File: config.mk
export PLATFORM = ihp-sg13g2
export DESIGN_NAME = pong_match_ctrl
export DESIGN_NICKNAME = d
export VERILOG_FILES = /design/src/rtl/pong_match_pkg.sv /design/src/rtl/pong_score_lane.sv /design/src/rtl/pong_match_ctrl.sv
export SDC_FILE = /design/constraint.sdc
export NUM_CORES = 1
export LEC_CHECK = 0
export ABC_CLOCK_PERIOD_IN_PS = 1050
export BUFFER_PORTS_ARGS = -buffer_cell sg13g2_buf_2
export CAP_MARGIN = 20
export CORE_UTILIZATION = 35
export DETAILED_ROUTE_END_ITERATION = 10
export GPL_ROUTABILITY_DRIVEN = 0
export PLACE_DENSITY = 0.55
export SYNTH_ARGS = -nofsm -noshare
export SYNTH_HDL_FRONTEND = slang
export SYNTH_SLANG_ARGS = --single-unit
File: constraint.sdc
create_clock -name clk -period 1.05 [get_ports clk]
set_input_delay 0.315 -clock clk [delete_from_list [all_inputs] [get_ports clk]]
set_output_delay 0.315 -clock clk [all_outputs]
set_load 0.02 [all_outputs]
File: src/rtl/pong_match_pkg.sv
// pong_match_pkg: shared match states and index/slice helpers for the pong match controller.
package pong_match_pkg;
    typedef enum logic [2:0] {IDLE, SERVE, RALLY, PAUSE, GAME_OVER} match_state_t;

    function automatic int pidx_w(input int n);
        return (n > 1) ? $clog2(n) : 1;
    endfunction

    function automatic int score_lsb(input int p, input int w);
        return p * w;
    endfunction
endpackage

File: src/rtl/pong_score_lane.sv
// pong_score_lane: one saturating player score with clear, increment and win-threshold compare.
module pong_score_lane #(
    parameter int SCORE_W = 8,
    parameter int WIN_SCORE = 11
) (
    input  logic               clk,
    input  logic               rst,
    input  logic               clr,
    input  logic               inc,
    output logic [SCORE_W-1:0] score,
    output logic [SCORE_W-1:0] next_score,
    output logic               hit
);
    // next_score and hit describe the score as it would be after this cycle's increment
    assign next_score = &score ? score : score + SCORE_W'(1);
    assign hit = next_score >= SCORE_W'(WIN_SCORE);

    always_ff @(posedge clk or posedge rst)
        if (rst)
            score <= '0;
        else if (clr)
            score <= '0;
        else if (inc)
            score <= next_score;
endmodule

File: src/rtl/pong_match_ctrl.sv
// pong_match_ctrl: N-player serve/rally/pause/game-over match controller with saturating scores.
// Optional PONG_WIN_BY_TWO_EN: a win also needs a two-point lead over every other player.
module pong_match_ctrl
    import pong_match_pkg::*;
#(
    parameter int NUM_PLAYERS = 2,
    parameter int SCORE_W = 8,
    parameter int WIN_SCORE = 11,
    parameter int PAUSE_CYCLES = 4,
    localparam int PIDX_W = pidx_w(NUM_PLAYERS)
) (
    input  logic                           clk,
    input  logic                           rst,
    input  logic                           start,
    input  logic [NUM_PLAYERS-1:0]         score_evt,
    output logic                           serve_valid,
    input  logic                           serve_ready,
    output logic [PIDX_W-1:0]              serve_player,
    output logic                           rally_active,
    output logic [NUM_PLAYERS*SCORE_W-1:0] score_out,
    output logic                           game_over,
    output logic [PIDX_W-1:0]              winner,
    output logic                           evt_error
);
    localparam int CNT_W = pidx_w(PAUSE_CYCLES + 1);

    match_state_t state, state_n;
    logic [CNT_W-1:0] cnt, cnt_n;
    logic [PIDX_W-1:0] serve_player_n, winner_n, p;
    logic game_over_n, evt_error_n, clr, one_hot, win;
    logic [NUM_PLAYERS-1:0] inc, hit;
    logic [SCORE_W-1:0] nxt [NUM_PLAYERS];

    assign one_hot = score_evt != '0 && (score_evt & (score_evt - NUM_PLAYERS'(1))) == '0;
    assign clr = (state == IDLE || state == GAME_OVER) && start;
    assign inc = (state == RALLY && one_hot) ? score_evt : '0;

    genvar i;
    generate
        for (i = 0; i < NUM_PLAYERS; i++) begin : g_lane
            pong_score_lane #(.SCORE_W(SCORE_W), .WIN_SCORE(WIN_SCORE)) u_lane (
                .clk(clk),
                .rst(rst),
                .clr(clr),
                .inc(inc[i]),
                .score(score_out[score_lsb(i, SCORE_W) +: SCORE_W]),
                .next_score(nxt[i]),
                .hit(hit[i])
            );
        end
    endgenerate

    always_comb begin
        p = '0;
        for (int q = 0; q < NUM_PLAYERS; q++)
            if (score_evt[q]) p = PIDX_W'(q);
    end

`ifdef PONG_WIN_BY_TWO_EN
    // widened by one bit so that "other + 2" cannot wrap near saturation
    always_comb begin
        win = hit[p];
        for (int q = 0; q < NUM_PLAYERS; q++)
            if (q != int'(p) && (SCORE_W+1)'(nxt[p]) <
                (SCORE_W+1)'(score_out[score_lsb(q, SCORE_W) +: SCORE_W]) + (SCORE_W+1)'(2))
                win = 1'b0;
    end
`else
    assign win = hit[p];
`endif

    always_comb begin
        state_n = state;
        cnt_n = cnt;
        serve_player_n = serve_player;
        winner_n = winner;
        game_over_n = game_over;
        evt_error_n = evt_error;
        case (state)
            IDLE, GAME_OVER:
                if (start) begin
                    state_n = SERVE;
                    serve_player_n = '0;
                    winner_n = '0;
                    game_over_n = 1'b0;
                    evt_error_n = 1'b0;
                end
            SERVE:
                if (serve_ready) state_n = RALLY;
            RALLY:
                if (one_hot) begin
                    serve_player_n = p;
                    if (win) begin
                        state_n = GAME_OVER;
                        game_over_n = 1'b1;
                        winner_n = p;
                    end else begin
                        state_n = PAUSE;
                        cnt_n = CNT_W'(PAUSE_CYCLES);
                    end
                end else if (score_evt != '0)
                    evt_error_n = 1'b1;
            PAUSE:
                if (cnt <= CNT_W'(1)) begin
                    state_n = SERVE;
                    cnt_n = '0;
                end else
                    cnt_n = cnt - CNT_W'(1);
            default: state_n = IDLE;
        endcase
    end

    always_ff @(posedge clk or posedge rst)
        if (rst) begin
            state <= IDLE;
            cnt <= '0;
            serve_valid <= 1'b0;
            rally_active <= 1'b0;
            serve_player <= '0;
            winner <= '0;
            game_over <= 1'b0;
            evt_error <= 1'b0;
        end else begin
            state <= state_n;
            cnt <= cnt_n;
            serve_valid <= state_n == SERVE;
            rally_active <= state_n == RALLY;
            serve_player <= serve_player_n;
            winner <= winner_n;
            game_over <= game_over_n;
            evt_error <= evt_error_n;
        end
endmodule

File: ihp-sg13g2_excerpts/config.mk
# From ihp-sg13g2/config.mk (excerpt)
# The design's config.mk overrides what is set with ?=.
export DONT_USE_CELLS += \
sg13g2_lgcp_1 \
sg13g2_sighold \
sg13g2_slgcp_1 \
sg13g2_dfrbp_2
export IO_PLACER_V ?= Metal2
export IO_PLACER_H ?= Metal3
export CORE_MARGIN ?= 17.5
export PLACE_DENSITY ?= 0.65
export MIN_ROUTING_LAYER    ?= Metal2
export MAX_ROUTING_LAYER    ?= Metal5
File: ihp-sg13g2_excerpts/tech.lef
# From ihp-sg13g2/lef/sg13g2_tech.lef (excerpt)
LAYER Metal1
  TYPE ROUTING ;
  DIRECTION HORIZONTAL ;
  PITCH 0.42 ;
  WIDTH 0.16 ;
END Metal1
LAYER Metal2
  TYPE ROUTING ;
  DIRECTION VERTICAL ;
  PITCH 0.48 ;
  WIDTH 0.20 ;
END Metal2
LAYER Metal3
  TYPE ROUTING ;
  DIRECTION HORIZONTAL ;
  PITCH 0.42 ;
  WIDTH 0.20 ;
END Metal3
LAYER Metal4
  TYPE ROUTING ;
  DIRECTION VERTICAL ;
  PITCH 0.48 ;
  WIDTH 0.20 ;
END Metal4
LAYER Metal5
  TYPE ROUTING ;
  DIRECTION HORIZONTAL ;
  PITCH 0.42 ;
  WIDTH 0.20 ;
END Metal5
# From ihp-sg13g2/lef/sg13g2_stdcell.lef (excerpt)
SITE CoreSite
  CLASS CORE ;
  SIZE 0.48 BY 3.78 ;
END CoreSite
File: ihp-sg13g2_excerpts/setRC.tcl
# From ihp-sg13g2/setRC.tcl (excerpt)
# Resistance in kohm and capacitance in pF, per um of wire. Final timing uses extracted values instead.
set_layer_rc -layer Metal2 -resistance 2.53519E-03 -capacitance 1.69121E-04
set_layer_rc -layer Metal3 -resistance 1.54329E-03 -capacitance 1.82832E-04
set_layer_rc -layer Metal4 -resistance 6.31424E-04 -capacitance 1.66454E-04
set_layer_rc -layer Metal5 -resistance 6.84051E-04 -capacitance 8.57431E-05
set_wire_rc -signal -resistance 2.07259E-03 -capacitance 1.73072E-04
set_wire_rc -clock -resistance 2.48603E-03 -capacitance 1.44812E-04
File: ihp-sg13g2_excerpts/cells.lib
/* Excerpt of the cell library that the flow read, with its values unchanged. Cells: for some kinds
   of gate, the type with the most instances after synthesis of the first run. Some cells of the
   worst setup path after synthesis of the first run are included. Delay tables are given for some
   arcs of that path, cut to the rows and columns near its slews and loads. Where several tables fit
   an arc's edges, the slowest sets its delay; tables that set no delay on this path are left out.
   Further tables are examples, with their first few index points only. Everything else is left out.
   */
/* ihp-sg13g2/lib/sg13g2_stdcell_typ_1p20V_25C.lib */
library (sg13g2_stdcell_typ_1p20V_25C) {
  delay_model : table_lookup;
  capacitive_load_unit (1,pf);
  leakage_power_unit : "1pW";
  time_unit : "1ns";
  voltage_unit : "1V";
  input_threshold_pct_fall : 50;
  input_threshold_pct_rise : 50;
  nom_temperature : 25;
  nom_voltage : 1.2;
  output_threshold_pct_fall : 50;
  output_threshold_pct_rise : 50;
  slew_lower_threshold_pct_fall : 20;
  slew_lower_threshold_pct_rise : 20;
  slew_upper_threshold_pct_fall : 80;
  slew_upper_threshold_pct_rise : 80;
  operating_conditions (sg13g2_stdcell_typ_1p20V_25C) {
    process : 1;
    temperature : 25;
    voltage : 1.2;
  }
  lu_table_template (TIMING_DELAY_7x7ds1) {
    variable_1 : input_net_transition;
    variable_2 : total_output_net_capacitance;
  }
  power_lut_template (passive_POWER_7x1ds1) {
    variable_1 : input_transition_time;
  }
  cell (sg13g2_a21oi_1) {
    area : 9.072;
    cell_leakage_power : 114.477;
    pin (Y) {
      direction : "output";
      function : "!((A1*A2)+B1)";
    }
    pin (A1) {
      direction : "input";
      capacitance : 0.00301392;
    }
    pin (A2) {
      direction : "input";
      capacitance : 0.00304949;
    }
    pin (B1) {
      direction : "input";
      capacitance : 0.00287829;
    }
  }
  cell (sg13g2_buf_8) {
    area : 23.5872;
    pin (X) {
      direction : "output";
      function : "A";
      timing () {
        related_pin : "A";
        timing_sense : positive_unate;
        timing_type : combinational;
        cell_rise (TIMING_DELAY_7x7ds1) {
          index_1 ("0.0186, 0.0966, 0.174");
          index_2 ("0.001, 0.1872");
          values ( \
            "0.0558704, 0.128711", \
            "0.0936785, 0.167695", \
            "0.118276, 0.194256" \
          );
        }
      }
    }
    pin (A) {
      direction : "input";
      capacitance : 0.00856578;
    }
  }
  cell (sg13g2_dfrbpq_1) {
    area : 48.9888;
    cell_leakage_power : 510.516;
    pin (Q) {
      direction : "output";
      function : "IQ";
    }
    pin (CLK) {
      direction : "input";
      capacitance : 0.00276968;
      internal_power () {
        rise_power (passive_POWER_7x1ds1) {
          index_1 ("0.0186, 0.0966, 0.174");
          values ( \
            "0.0110468, 0.0106605, 0.0106869" \
          );
        }
      }
    }
    pin (D) {
      direction : "input";
      capacitance : 0.00141962;
    }
    pin (RESET_B) {
      direction : "input";
      capacitance : 0.00508666;
    }
    ff (IQ,IQN) {
      clear : "RESET_B'";
      clocked_on : "CLK";
      next_state : "D";
    }
  }
  cell (sg13g2_mux2_2) {
    area : 19.9584;
    pin (X) {
      direction : "output";
      function : "(!S*A0)+(S*A1)";
      timing () {
        related_pin : "S";
        timing_sense : negative_unate;
        timing_type : combinational;
        when : "(A0 * !A1)";
        cell_fall (TIMING_DELAY_7x7ds1) {
          index_1 ("0.174, 0.3294");
          index_2 ("0.001, 0.0468, 0.078");
          values ( \
            "0.214624, 0.293276, 0.331283", \
            "0.245266, 0.323874, 0.36169" \
          );
        }
      }
    }
    pin (A0) {
      direction : "input";
      capacitance : 0.00277208;
    }
    pin (A1) {
      direction : "input";
      capacitance : 0.00287527;
    }
    pin (S) {
      direction : "input";
      capacitance : 0.00504218;
    }
  }
  cell (sg13g2_nand3_1) {
    area : 9.072;
    cell_leakage_power : 87.1848;
    pin (Y) {
      direction : "output";
      function : "!(A*B*C)";
    }
    pin (A) {
      direction : "input";
      capacitance : 0.00287977;
    }
    pin (B) {
      direction : "input";
      capacitance : 0.00300949;
    }
    pin (C) {
      direction : "input";
      capacitance : 0.00297917;
    }
  }
  cell (sg13g2_nand3b_1) {
    area : 12.7008;
    pin (Y) {
      direction : "output";
      function : "!(!A_N*B*C)";
      timing () {
        related_pin : "B";
        timing_sense : negative_unate;
        timing_type : combinational;
        cell_fall (TIMING_DELAY_7x7ds1) {
          index_1 ("0.0186, 0.0966, 0.174");
          index_2 ("0.001, 0.0234, 0.039");
          values ( \
            "0.0562315, 0.19242, 0.285745", \
            "0.0810279, 0.225939, 0.319727", \
            "0.0980159, 0.25704, 0.352557" \
          );
        }
      }
    }
    pin (A_N) {
      direction : "input";
      capacitance : 0.00222256;
    }
    pin (B) {
      direction : "input";
      capacitance : 0.00297309;
    }
    pin (C) {
      direction : "input";
      capacitance : 0.00298984;
    }
  }
  cell (sg13g2_nor2_1) {
    area : 7.2576;
    pin (Y) {
      direction : "output";
      function : "!(A+B)";
      timing () {
        related_pin : "B";
        timing_sense : negative_unate;
        timing_type : combinational;
        cell_rise (TIMING_DELAY_7x7ds1) {
          index_1 ("0.0186, 0.0966, 0.174");
          index_2 ("0.001, 0.0234");
          values ( \
            "0.0354437, 0.167884", \
            "0.0583183, 0.203188", \
            "0.0706742, 0.236449" \
          );
        }
      }
    }
    pin (A) {
      direction : "input";
      capacitance : 0.00304068;
    }
    pin (B) {
      direction : "input";
      capacitance : 0.00291906;
    }
  }
  cell (sg13g2_o21ai_1) {
    area : 9.072;
    cell_leakage_power : 126.64;
    pin (Y) {
      direction : "output";
      function : "!((A1+A2)*B1)";
    }
    pin (A1) {
      direction : "input";
      capacitance : 0.00337155;
    }
    pin (A2) {
      direction : "input";
      capacitance : 0.0033406;
    }
    pin (B1) {
      direction : "input";
      capacitance : 0.00320963;
    }
  }
}
After elaboration in Yosys (flattened, before gate mapping)
Index checks and enable logic that the tools add are counted.
- word-level logic and storage cells: 81
- output and inout bits: 22
- flip-flop bits (word level): 28
- mux-type cells: 32
- equality and inequality tests: 12
- reductions and logical operators: 18
- add/sub/neg operators: 4
- $lt $le $gt $ge: 4
- bitwise operators: 1
- operators with widths (cell ; number):
    $mux 8 ; 6
    $mux 3 ; 8
    $add 8x1->8 const B ; 2
    $ge 8x4->1 const B ; 2
    $reduce_and 8->1 ; 2
    $ne 2x2->1 const B ; 6
    $pmux 3 s4 ; 1
    $mux 1 ; 11
    $reduce_bool 2->1 ; 5
    $eq 3x2->1 const B ; 3
    $pmux 1 s2 ; 4
    $reduce_and 4->1 ; 2
    $eq 3x1->1 const B ; 2
    $pmux 3 s2 ; 1
    $reduce_and 3->1 ; 2
    $eq 3x3->1 const B ; 1
    $le 3x1->1 const B ; 1
    $logic_and 1x1->1 ; 3
    $logic_not 3->1 ; 1
    $sub 3x1->3 const B ; 1
    $and 2x2->2 ; 1
    $logic_not 2->1 ; 1
    $lt 1x2->1 const B ; 1
    $mux 2 ; 1
    3 further kinds ; 3

Longest topological paths before layout
Gate-level depths: netlist of the first run.
- depth after elaboration: 9
- mapped depth: 5

Hierarchy
From an unflattened synthesis of the first run, not the netlist that was laid out.
- cells, all modules: 210
- area total of the unflattened synthesis: 3184.3 µm²
- by module, submodules not included (module ; cells an instance ; times used ; area an instance (µm²)):
    pong_score_lane ; 72 ; 2 ; 1045.1
    pong_match_ctrl ; 66 ; 1 ; 1094.1

Least setup slack after synthesis of the first run
Ideal clock, no wire load.
- path kind: input port to flip-flop
- start point: input score_evt[1]
- end point: register g_lane[1].u_lane.score[5]
- data arrival time: 0.967 ns
- path buffers: 1
- setup time: 0.122 ns
- stages: 5
- required time: 0.928 ns
- path slack: -0.039 ns
- path through: buf_8 -> nand3b_1 -> nor4_2 -> mux2_2 -> nor2_1
- cells in the longest elaborated chain, start to end: 7
- elaborated cells between the ends (all ways): 8
- classes of those cells: add/sub (1); mux (1); bitwise (1); reduce/logical (5)
- RTL lines (item ; line ; source):
    from (decl) ; pong_match_ctrl.sv:15 ; input logic [NUM_PLAYERS-1:0] score_evt,
    $sub 2x1->2 ; pong_match_ctrl.sv:34 ; assign one_hot = score_evt != '0 && (score_evt & (score_evt - NUM_PLAYERS'(1))) == '0;
    $and 2x2->2 ; pong_match_ctrl.sv:34 ;
    $logic_not 2->1 ; pong_match_ctrl.sv:34 ;
    $logic_and 1x1->1 ; pong_match_ctrl.sv:34 ;
    $logic_and 1x1->1 ; pong_match_ctrl.sv:36 ; assign inc = (state == RALLY && one_hot) ? score_evt : '0;
    $mux 2 (*) ; pong_match_ctrl.sv:36 ;
    $reduce_bool 2->1 (no source line) (*) ; - ;
    to (signal assigned) ; pong_score_lane.sv:24 ; score <= next_score;
    to (decl) ; pong_score_lane.sv:10 ; output logic [SCORE_W-1:0] score,
Mark *: on every way between the ends. The rest lies on a longest branch, timed or not.
A chain may end at the register's enable or synchronous reset.

Worst setup path after layout of the first run
- start point: register g_lane[1].u_lane.score[4]
- end point: register g_lane[1].u_lane.score[6]
- cells in the longest elaborated chain, start to end: 4
- elaborated cells between the ends (all ways): 5
- classes of those cells: add/sub (1); mux (3); reduce/logical (1)
- RTL lines (item ; line ; source):
    $add 8x1->8 / $reduce_and 8->1 (equally long branches) ; pong_score_lane.sv:15 ; assign next_score = &score ? score : score + SCORE_W'(1);
    $mux 8 (*) ; pong_score_lane.sv:15 ;
    $mux 8 (*) ; pong_score_lane.sv:23 ; else if (inc)
    $mux 8 (*) ; pong_score_lane.sv:21 ; else if (clr)
Mark *: on every way between the ends. The rest lies on a longest branch, timed or not. The select of a mux whose other input is x is not followed.

Cells and area after synthesis of the first run, for the excerpt's cell types
- instances and area (library cell ; number ; area of all instances (µm²)):
    dfrbpq_1 ; 28 ; 1371.7
    a21oi_1 ; 17 ; 154.2
    o21ai_1 ; 16 ; 145.2
    nand3_1 ; 11 ; 99.8
    nor2_1 ; 9 ; 65.3
    nand3b_1 ; 6 ; 76.2
    buf_8 ; 1 ; 23.6
    mux2_2 ; 1 ; 20.0
    types not in the excerpt (22) ; 77 ; 791.0
    total ; 166 ; 2746.9

Slew, load and delay along the worst setup path after synthesis of the first run
Ideal clock, no wire load.
- path kind: input port to flip-flop
- input arrival: 0.3150 ns
- arc by arc (library cell ; pins ; edge in and out ; input transition (ns) ; load capacitance (pF) ; cell delay (ns)):
    buf_8 ; A->X ; rise->rise ; 0.0000 ; 0.0283 ; 0.0575
    nand3b_1 ; B->Y ; rise->fall ; 0.0267 ; 0.0158 ; 0.1492
    nor4_2 ; D->Y ; fall->rise ; 0.1585 ; 0.0138 ; 0.1812
    mux2_2 ; S->X ; rise->fall ; 0.1892 ; 0.0028 ; 0.2208
    nor2_1 ; B->Y ; fall->rise ; 0.0370 ; 0.0014 ; 0.0433
- data arrival time: 0.9669 ns
- required time: 0.9278 ns
- path slack: -0.0391 ns

==> results of run 1 <==
[layer usage]
layer	wire length, um	vias to the layer above
Metal5	0	-
Metal4	190	0
Metal3	2440	29
Metal2	3510	689
Metal1	-	844
[what timing repair did]
item,in CTS,in global routing
resized for setup,1,25
hold buffers,0,0
pin swaps,6,17
gates cloned,0,0
setup buffers,2,16
endpoints found under the setup margin,9,24
[kinds of logic after synthesis]
kind of cell,synth area share
muxes,0.00727
AOI/OAI and AO/OA,0.138
DFF,0.499
buffers and inverters,0.0370
and+or+nand+nor,0.313
xor gates and xnor gates,0.00528
[layout make-up]
cell class,count,share of cell area
clock buffers,5,0.0194
inverters,10,0.0145
multi-input cells,124,0.365
flip-flops and latches,28,0.367
repair buffers,101,0.234
[cell usage after synthesis]
cell	count	area share
a221oi_1	4	0.021
nand2_2	1	0.0040
nor3_1	11	0.036
nand3_1	11	0.036
nand2b_1	3	0.0099
nor3_2	2	0.012
nor4_1	4	0.016
a22oi_1	2	0.0079
nor4_2	3	0.024
and3_1	3	0.014
inv_1	10	0.020
xnor2_1	1	0.0053
buf_2	1	0.0033
nand2b_2	1	0.0053
dfrbpq_1	28	0.50
buf_1	2	0.0053
a21oi_1	17	0.056
nor2_1	9	0.024
or3_1	2	0.0092
nor2b_1	6	0.020
or2_1	3	0.0099
and4_1	3	0.016
o21ai_1	16	0.053
and2_1	2	0.0066
nand4_1	4	0.016
or4_2	1	0.0059
nand2_1	8	0.021
mux2_2	1	0.0073
nand3b_1	6	0.028
buf_8	1	0.0086
[final timing paths]
check / start / end / slack, ns / depth (start not counted)
setup reg to reg: g_lane[1].u_lane.score[4] / g_lane[1].u_lane.score[6] / -0.03 / 6
min in group asynchronous: rst / g_lane[1].u_lane.score[2] / 0.46 / 3
hold / removal: cnt[2] / cnt[1] / 0.30 / 2
max in group asynchronous: rst / g_lane[1].u_lane.score[1] / 0.40 / 4
hold reg to reg: cnt[2] / cnt[1] / 0.30 / 2
setup / recovery: g_lane[1].u_lane.score[4] / g_lane[1].u_lane.score[6] / -0.03 / 6
[through the flow]
stage               setup TNS (ns)  instances
global route                -0.301        268
detailed placement           -1.82        245
global placement             -1.45        245
floorplan                  -0.0313        166
finish                     -0.0424        268
CTS                              0        252
[worst min-delay path, cell delays in order (launching register included)]
cell and delay (ns):
dfrbpq_1 0.19, nand2_1 0.04, o21ai_1 0.04
[power breakdown]
| part | internal [mW] | switching (mW) | total (mW) |
|---|---|---|---|
| Clock | 0.176 | 0.216 | 0.392 |
| Combinational | 0.515 | 0.675 | 1.19 |
| Sequential | 1.82 | 0.113 | 1.93 |
| Total | 2.51 | 1.00 | 3.52 |
[state kept, by name, indices dropped and copies added, names as in the netlist]
register / flops
cnt: 3
evt_error: 1
g_lane.u_lane.score: 16
game_over: 1
rally_active: 1
serve_player: 1
serve_valid: 1
state: 3
winner: 1
==> summary.txt, run 1 <==
Power
  • Static leakage: 266 nW
  • Worst VDD drop: 0.0152 V
  • Total power: 3.52 mW
  • Power per cell area: 937 nW/um^2

Global route
  • First-pass GRT wire length: 9.37 mm
  • Metal2 Track Usage GR: 0.145
  • Initial antenna violation count: 0
  • Largest net degree at the start of global routing: 9
  • Total gr overflow: 0
  • Vias in the first global route: 1537
  • Gr usage total: 0.0536
  • Grt Metal4 use: 0
  • GRT busiest layer: Metal2
  • Metal3 global-route usage: 0.0782

Placement
  • DP Wirelength: 4.70 mm
  • DP Worst Slack: -0.145 ns
  • Port buffer count: 27
  • DP Area: 3410 um^2

Routing
  • Vias per Instance: 5.83
  • Post-route DRC: 0
  • Drt first-iter violations: 100
  • Total wire length: 6.14 mm
  • Post-DRT Antenna Nets: 0
  • Via count: 1562
  • Avg WL per Cell: 22.9 um
  • First-pass DRT Iterations: 4

Timing
  • Final hold slack: 0.296 ns
  • Final min period: 1.08 ns
  • Max-fanout violation count: 0
  • Worst-margin pin slew: 0.229 ns
  • Final Hold Fails: 0
  • Post-route clock skew: 0.00224 ns
  • Fin crit share: 1.02
  • Setup ws final: -0.0252 ns
  • RSZ-0062 raised after global routing: true
  • Slew Limit Fails: 0
  • Max Clk Rate: 930 MHz
  • # setup viols final: 3
  • Max_slew headroom: 0.909

Floorplan
  • Die area: 15300 um^2
  • Tap Cells: 0
  • Die Y-Extent: 124 um
  • Core Rows: 23
  • Core area: 7680 um^2
  • IO Pins: 28
  • Initial Util: 0.358
  • Die Wd: 124 um

Synthesis
  • Post-synthesis register bit count: 28
  • Syn nets: 172
  • Post-synthesis cell area: 2750 um^2
  • Count of cell types in the netlist: 30
  • Avg Cell Area, Syn: 16.5 um^2
  • Cell count after synthesis: 166
  • YS warnings: 1
  • Sequential share of the synthesized area: 0.499

Clocking
  • Clock slew at the register clock pins of the worst setup and hold paths: 0.05 ns
  • Clock buffer depth: 2
  • H-tree Lvls: 2
  • CTS tree: done
  • Later-pin clock latency in the skew report: 0.20 ns
  • Clk sinks: 28
  • TritonCTS Buffers: 5
  • CTS Root Cell: buf_4

Layout
  • Layout fillers: 455
  • Net count, final: 276
  • Diode count: 0
  • Most common cell after layout, fill and taps aside: buf_1
  • Final core utilization: 0.488
  • Sequential cell area: 1380 um^2
  • Final std cell area, no fill: 3750 um^2
  • Syn-to-layout area delta: 36.5%
  • Area of the multi-input gates: 1370 um^2
  • Most frequent cells in the layout: 54 x buf_1, 41 x buf_2, 25 x dfrbpq_1
  • Share of post-route cells with drive strength above 1: 0.295

Worst setup path
  • Data arrival time of the worst path: 1.16 ns
  • Crit path buffers/inverters: 2
  • Critical Path RT: 1.14 ns
  • Max incr delay on CP: 0.25 ns
  • Startpoint types: register
  • Crit end category: register
  • Worst path cell trace: buf_8 > nand4_1 > nor4_2 > buf_1 > and4_1 > nor3_2
  • Crit path kind: reg2reg
  • Max FO, Critical Path: 4
  • Top delay family on crit path: simple AND/OR/NAND/NOR gates
  • Slowest CP cell: nor4_2

Run status
  • Failing checks: setup timing
  • Status: complete, but fails checks

Worst hold path
  • Hold Path Class: reg2reg

Job
  • # Max-Cap Violations: 0
No activity file was read; power rests on OpenSTA's default activity.
==> run 2, diff against run 1 <==
--- a/config.mk
+++ b/config.mk
@@ -8,10 +8,11 @@
 export ABC_CLOCK_PERIOD_IN_PS = 1050
 export BUFFER_PORTS_ARGS = -buffer_cell sg13g2_buf_2
 export CAP_MARGIN = 20
-export CORE_UTILIZATION = 35
+export CORE_UTILIZATION = 44
 export DETAILED_ROUTE_END_ITERATION = 10
 export GPL_ROUTABILITY_DRIVEN = 0
-export PLACE_DENSITY = 0.55
+export PLACE_DENSITY = 0.66
+export RECOVER_POWER = 100
 export SYNTH_ARGS = -nofsm -noshare
 export SYNTH_HDL_FRONTEND = slang
 export SYNTH_SLANG_ARGS = --single-unit
==> summary.txt, run 2 (synthesis gave the netlist of run 1 again) <==
Worst setup path
  • Reg2Reg Launch Point: g_lane[1].u_lane.score[2] (was g_lane[1].u_lane.score[4])
  • Max incr delay on CP: 0.28 ns (was 0.25 ns)
  • Max FO, Critical Path: 4 (unchanged)
  • Crit end category: register (unchanged)
  • Crit path kind: reg2reg (unchanged)
  • Critical path depth: 4 (was 6)
  • Top delay family on crit path: simple AND/OR/NAND/NOR gates (unchanged)
  • FF-to-FF path depth: 4 (was 6)
  • Worst path cell trace: nand4_1 > nor4_2 > mux2_2 > nor2_2 (was buf_8 > nand4_1 > nor4_2 > buf_1 > and4_1 > nor3_2)
  • Reg2Reg Capture Point: g_lane[1].u_lane.score[5] (was g_lane[1].u_lane.score[6])
  • R2r setup slk: -0.01 ns (was -0.03 ns)
  • Startpoint types: register (unchanged)
  • Crit path buffers/inverters: 0 (was 2)
  • Data arrival time of the worst path: 1.15 ns (was 1.16 ns)
  • Slowest CP cell: nor4_2 (unchanged)
  • Critical Path RT: 1.13 ns (was 1.14 ns)

Clocking
  • CTS Hold Bufs: 0 (unchanged)
  • CTS tree: done (unchanged)
  • TritonCTS Buffers: 5 (unchanged)
  • H-tree Lvls: 2 (unchanged)
  • Clock buffer depth: 2 (unchanged)
  • Clock slew at the register clock pins of the worst setup and hold paths: 0.05 ns (about the same)
  • Clk sinks: 28 (unchanged)
  • Later-pin clock latency in the skew report: 0.20 ns (about the same)
  • CTS Root Cell: buf_4 (unchanged)

Timing
  • Worst-margin pin slew: 0.251 ns (was 0.229 ns)
  • RSZ-0062 raised after global routing: true (unchanged)
  • Setup TNS: -0.0177 ns (was -0.0424 ns)
  • Max Clk Rate: 939 MHz (was 930 MHz)
  • Fin crit share: 1.01 (was 1.02)
  • Slew Limit Fails: 0 (unchanged)
  • Final min period: 1.06 ns (was 1.08 ns)
  • Max-fanout violation count: 0 (unchanged)
  • # setup viols final: 2 (was 3)
  • Final Hold Fails: 0 (unchanged)
  • Post-route clock skew: 0.00350 ns (was 0.00224 ns)
  • Setup ws final: -0.0147 ns (was -0.0252 ns)
  • Final hold slack: 0.292 ns (was 0.296 ns)
  • Max_slew headroom: 0.900 (was 0.909)

Power
  • Int Pwr: 2.48 mW (was 2.51 mW)
  • Clock power frac: 0.114 (was 0.112)
  • Switching pwr: 1.02 mW (was 1.00 mW)
  • Logic pwr share: 0.330 (was 0.338)
  • Power per cell area: 963 nW/um^2 (was 937 nW/um^2)
  • Switching Share: 0.291 (was 0.286)
  • Flop pwr share: 0.556 (was 0.550)
  • Worst VDD drop: 0.0118 V (was 0.0152 V)
  • Total power: 3.49 mW (was 3.52 mW)
  • Static leakage: 161 nW (was 266 nW)

Layout
  • Reg with most FFs: g_lane.u_lane.score (unchanged)
  • Diode count: 0 (unchanged)
  • Max reg flops: 16 (unchanged)
  • Final std cell area, no fill: 3630 um^2 (was 3750 um^2)
  • Top Registers: g_lane.u_lane.score (16), cnt (3), state (3) (unchanged)
  • Most common cell after layout, fill and taps aside: buf_1 (unchanged)
  • Share of post-route cells with drive strength above 1: 0.248 (was 0.295)
  • Syn-to-layout area delta: 32.0% (was 36.5%)
  • Most frequent cells in the layout: 66 x buf_1, 21 x buf_2, 20 x dfrbpq_1 (was 54 x buf_1, 41 x buf_2, 25 x dfrbpq_1)
  • Layout fillers: 334 (was 455)
  • Net count, final: 266 (was 276)

Floorplan
  • Core area: 5950 um^2 (was 7680 um^2)
  • Tap Cells: 0 (unchanged)
  • Die Wd: 114 um (was 124 um)
  • Core Rows: 20 (was 23)
  • Die Y-Extent: 114 um (was 124 um)
  • Initial Util: 0.462 (was 0.358)
  • Die area: 13000 um^2 (was 15300 um^2)
  • IO Pins: 28 (unchanged)

Run status
  • Failing checks: setup timing (unchanged)
  • Status: complete, but fails checks (unchanged)

Routing
  • Vias per Instance: 6.22 (was 5.83)
  • Post-route DRC: 0 (unchanged)
  • Post-DRT Antenna Nets: 0 (unchanged)
  • Drt first-iter violations: 102 (was 100)
  • First-pass DRT Iterations: 4 (unchanged)
  • Via count: 1605 (was 1562)
  • Avg WL per Cell: 23.4 um (was 22.9 um)
  • Total wire length: 6.05 mm (was 6.14 mm)

Placement
  • Port buffer count: 27 (unchanged)
  • DP Area: 3350 um^2 (was 3410 um^2)
  • DP Wirelength: 4.63 mm (was 4.70 mm)

Global route
  • First-pass GRT wire length: 9.21 mm (was 9.37 mm)
  • Gr usage total: 0.0640 (was 0.0536)
  • Total gr overflow: 0 (unchanged)
  • Initial antenna violation count: 0 (unchanged)
  • Largest net degree at the start of global routing: 9 (unchanged)
  • Vias in the first global route: 1529 (was 1537)

Worst hold path
  • Hold Crit Start: cnt[2] (unchanged)
  • Hold endpoint: cnt[1] (unchanged)
  • Worst Hold Depth: 2 (unchanged)
  • Hold Path Class: reg2reg (unchanged)

Job
  • # Max-Cap Violations: 0 (unchanged)
[run 2: power groups by stage]
stage | Clock [mW] | Combinational (mW) | Sequential, mW
floorplan | 0 | 0.487 | 2.05
finish | 0.397 | 1.15 | 1.94
global route | 0.444 | 1.25 | 1.97
CTS | 0.405 | 1.04 | 1.93
global placement | 0 | 1.02 | 1.94
detailed placement | 0 | 1.03 | 1.95
[run 2: layout make-up]
cell class / instances / area [um^2] / area share
clock buffer: 5 / 72.6 / 0.0200
inverter: 10 / 54.4 / 0.0150
multi-input combinational: 124 / 1380 / 0.379
sequential: 28 / 1390 / 0.382
timing repair buffer: 91 / 737 / 0.203
[run 2: layer usage]
metal | vias up | wire length (um) | global-route usage
Metal1 | 824 | - | -
Metal2 | 737 | 3340 | 0.168
Metal3 | 44 | 2490 | 0.0952
Metal4 | 0 | 217 | 0.00185
Metal5 | - | 0 | 0
[run 2: metrics by stage]
step	cells	setup slack, ns	utilization
floorplan	166	-0.0313	-
CTS	245	0.00724	0.580
global route	258	-0.0563	0.609
detailed placement	239	-0.167	0.563
finish	258	-0.0147	0.609
global placement	239	-0.105	0.563
[run 2: how the worst max path moves through the flow]
stage,start,end,slack (ns)
finish,g_lane[1].u_lane.score[2],g_lane[1].u_lane.score[5],-0.01
floorplan,score_evt[1],g_lane[1].u_lane.score[5],-0.03
CTS,g_lane[1].u_lane.score[4],g_lane[1].u_lane.score[2],0.007
global route,g_lane[1].u_lane.score[2],g_lane[1].u_lane.score[5],-0.06
detailed placement,score_evt[1],g_lane[0].u_lane.score[2],-0.17
global placement,score_evt[1],g_lane[0].u_lane.score[5],-0.10
[run 2: timing repair]
| action | in CTS | in global routing |
|---|---|---|
| setup endpoints to repair | 7 | 21 |
| pin swaps | 4 | 14 |
| cloned | 0 | 0 |
| resized for setup | 2 | 33 |
| setup buffers | 1 | 13 |
[run 2: worst register-to-register path, stage delays in order (launching register included)]
cell,delay [ns]
dfrbpq_2,0.20
nand4_1,0.18
nor4_2,0.29
mux2_2,0.24
nor2_2,0.04
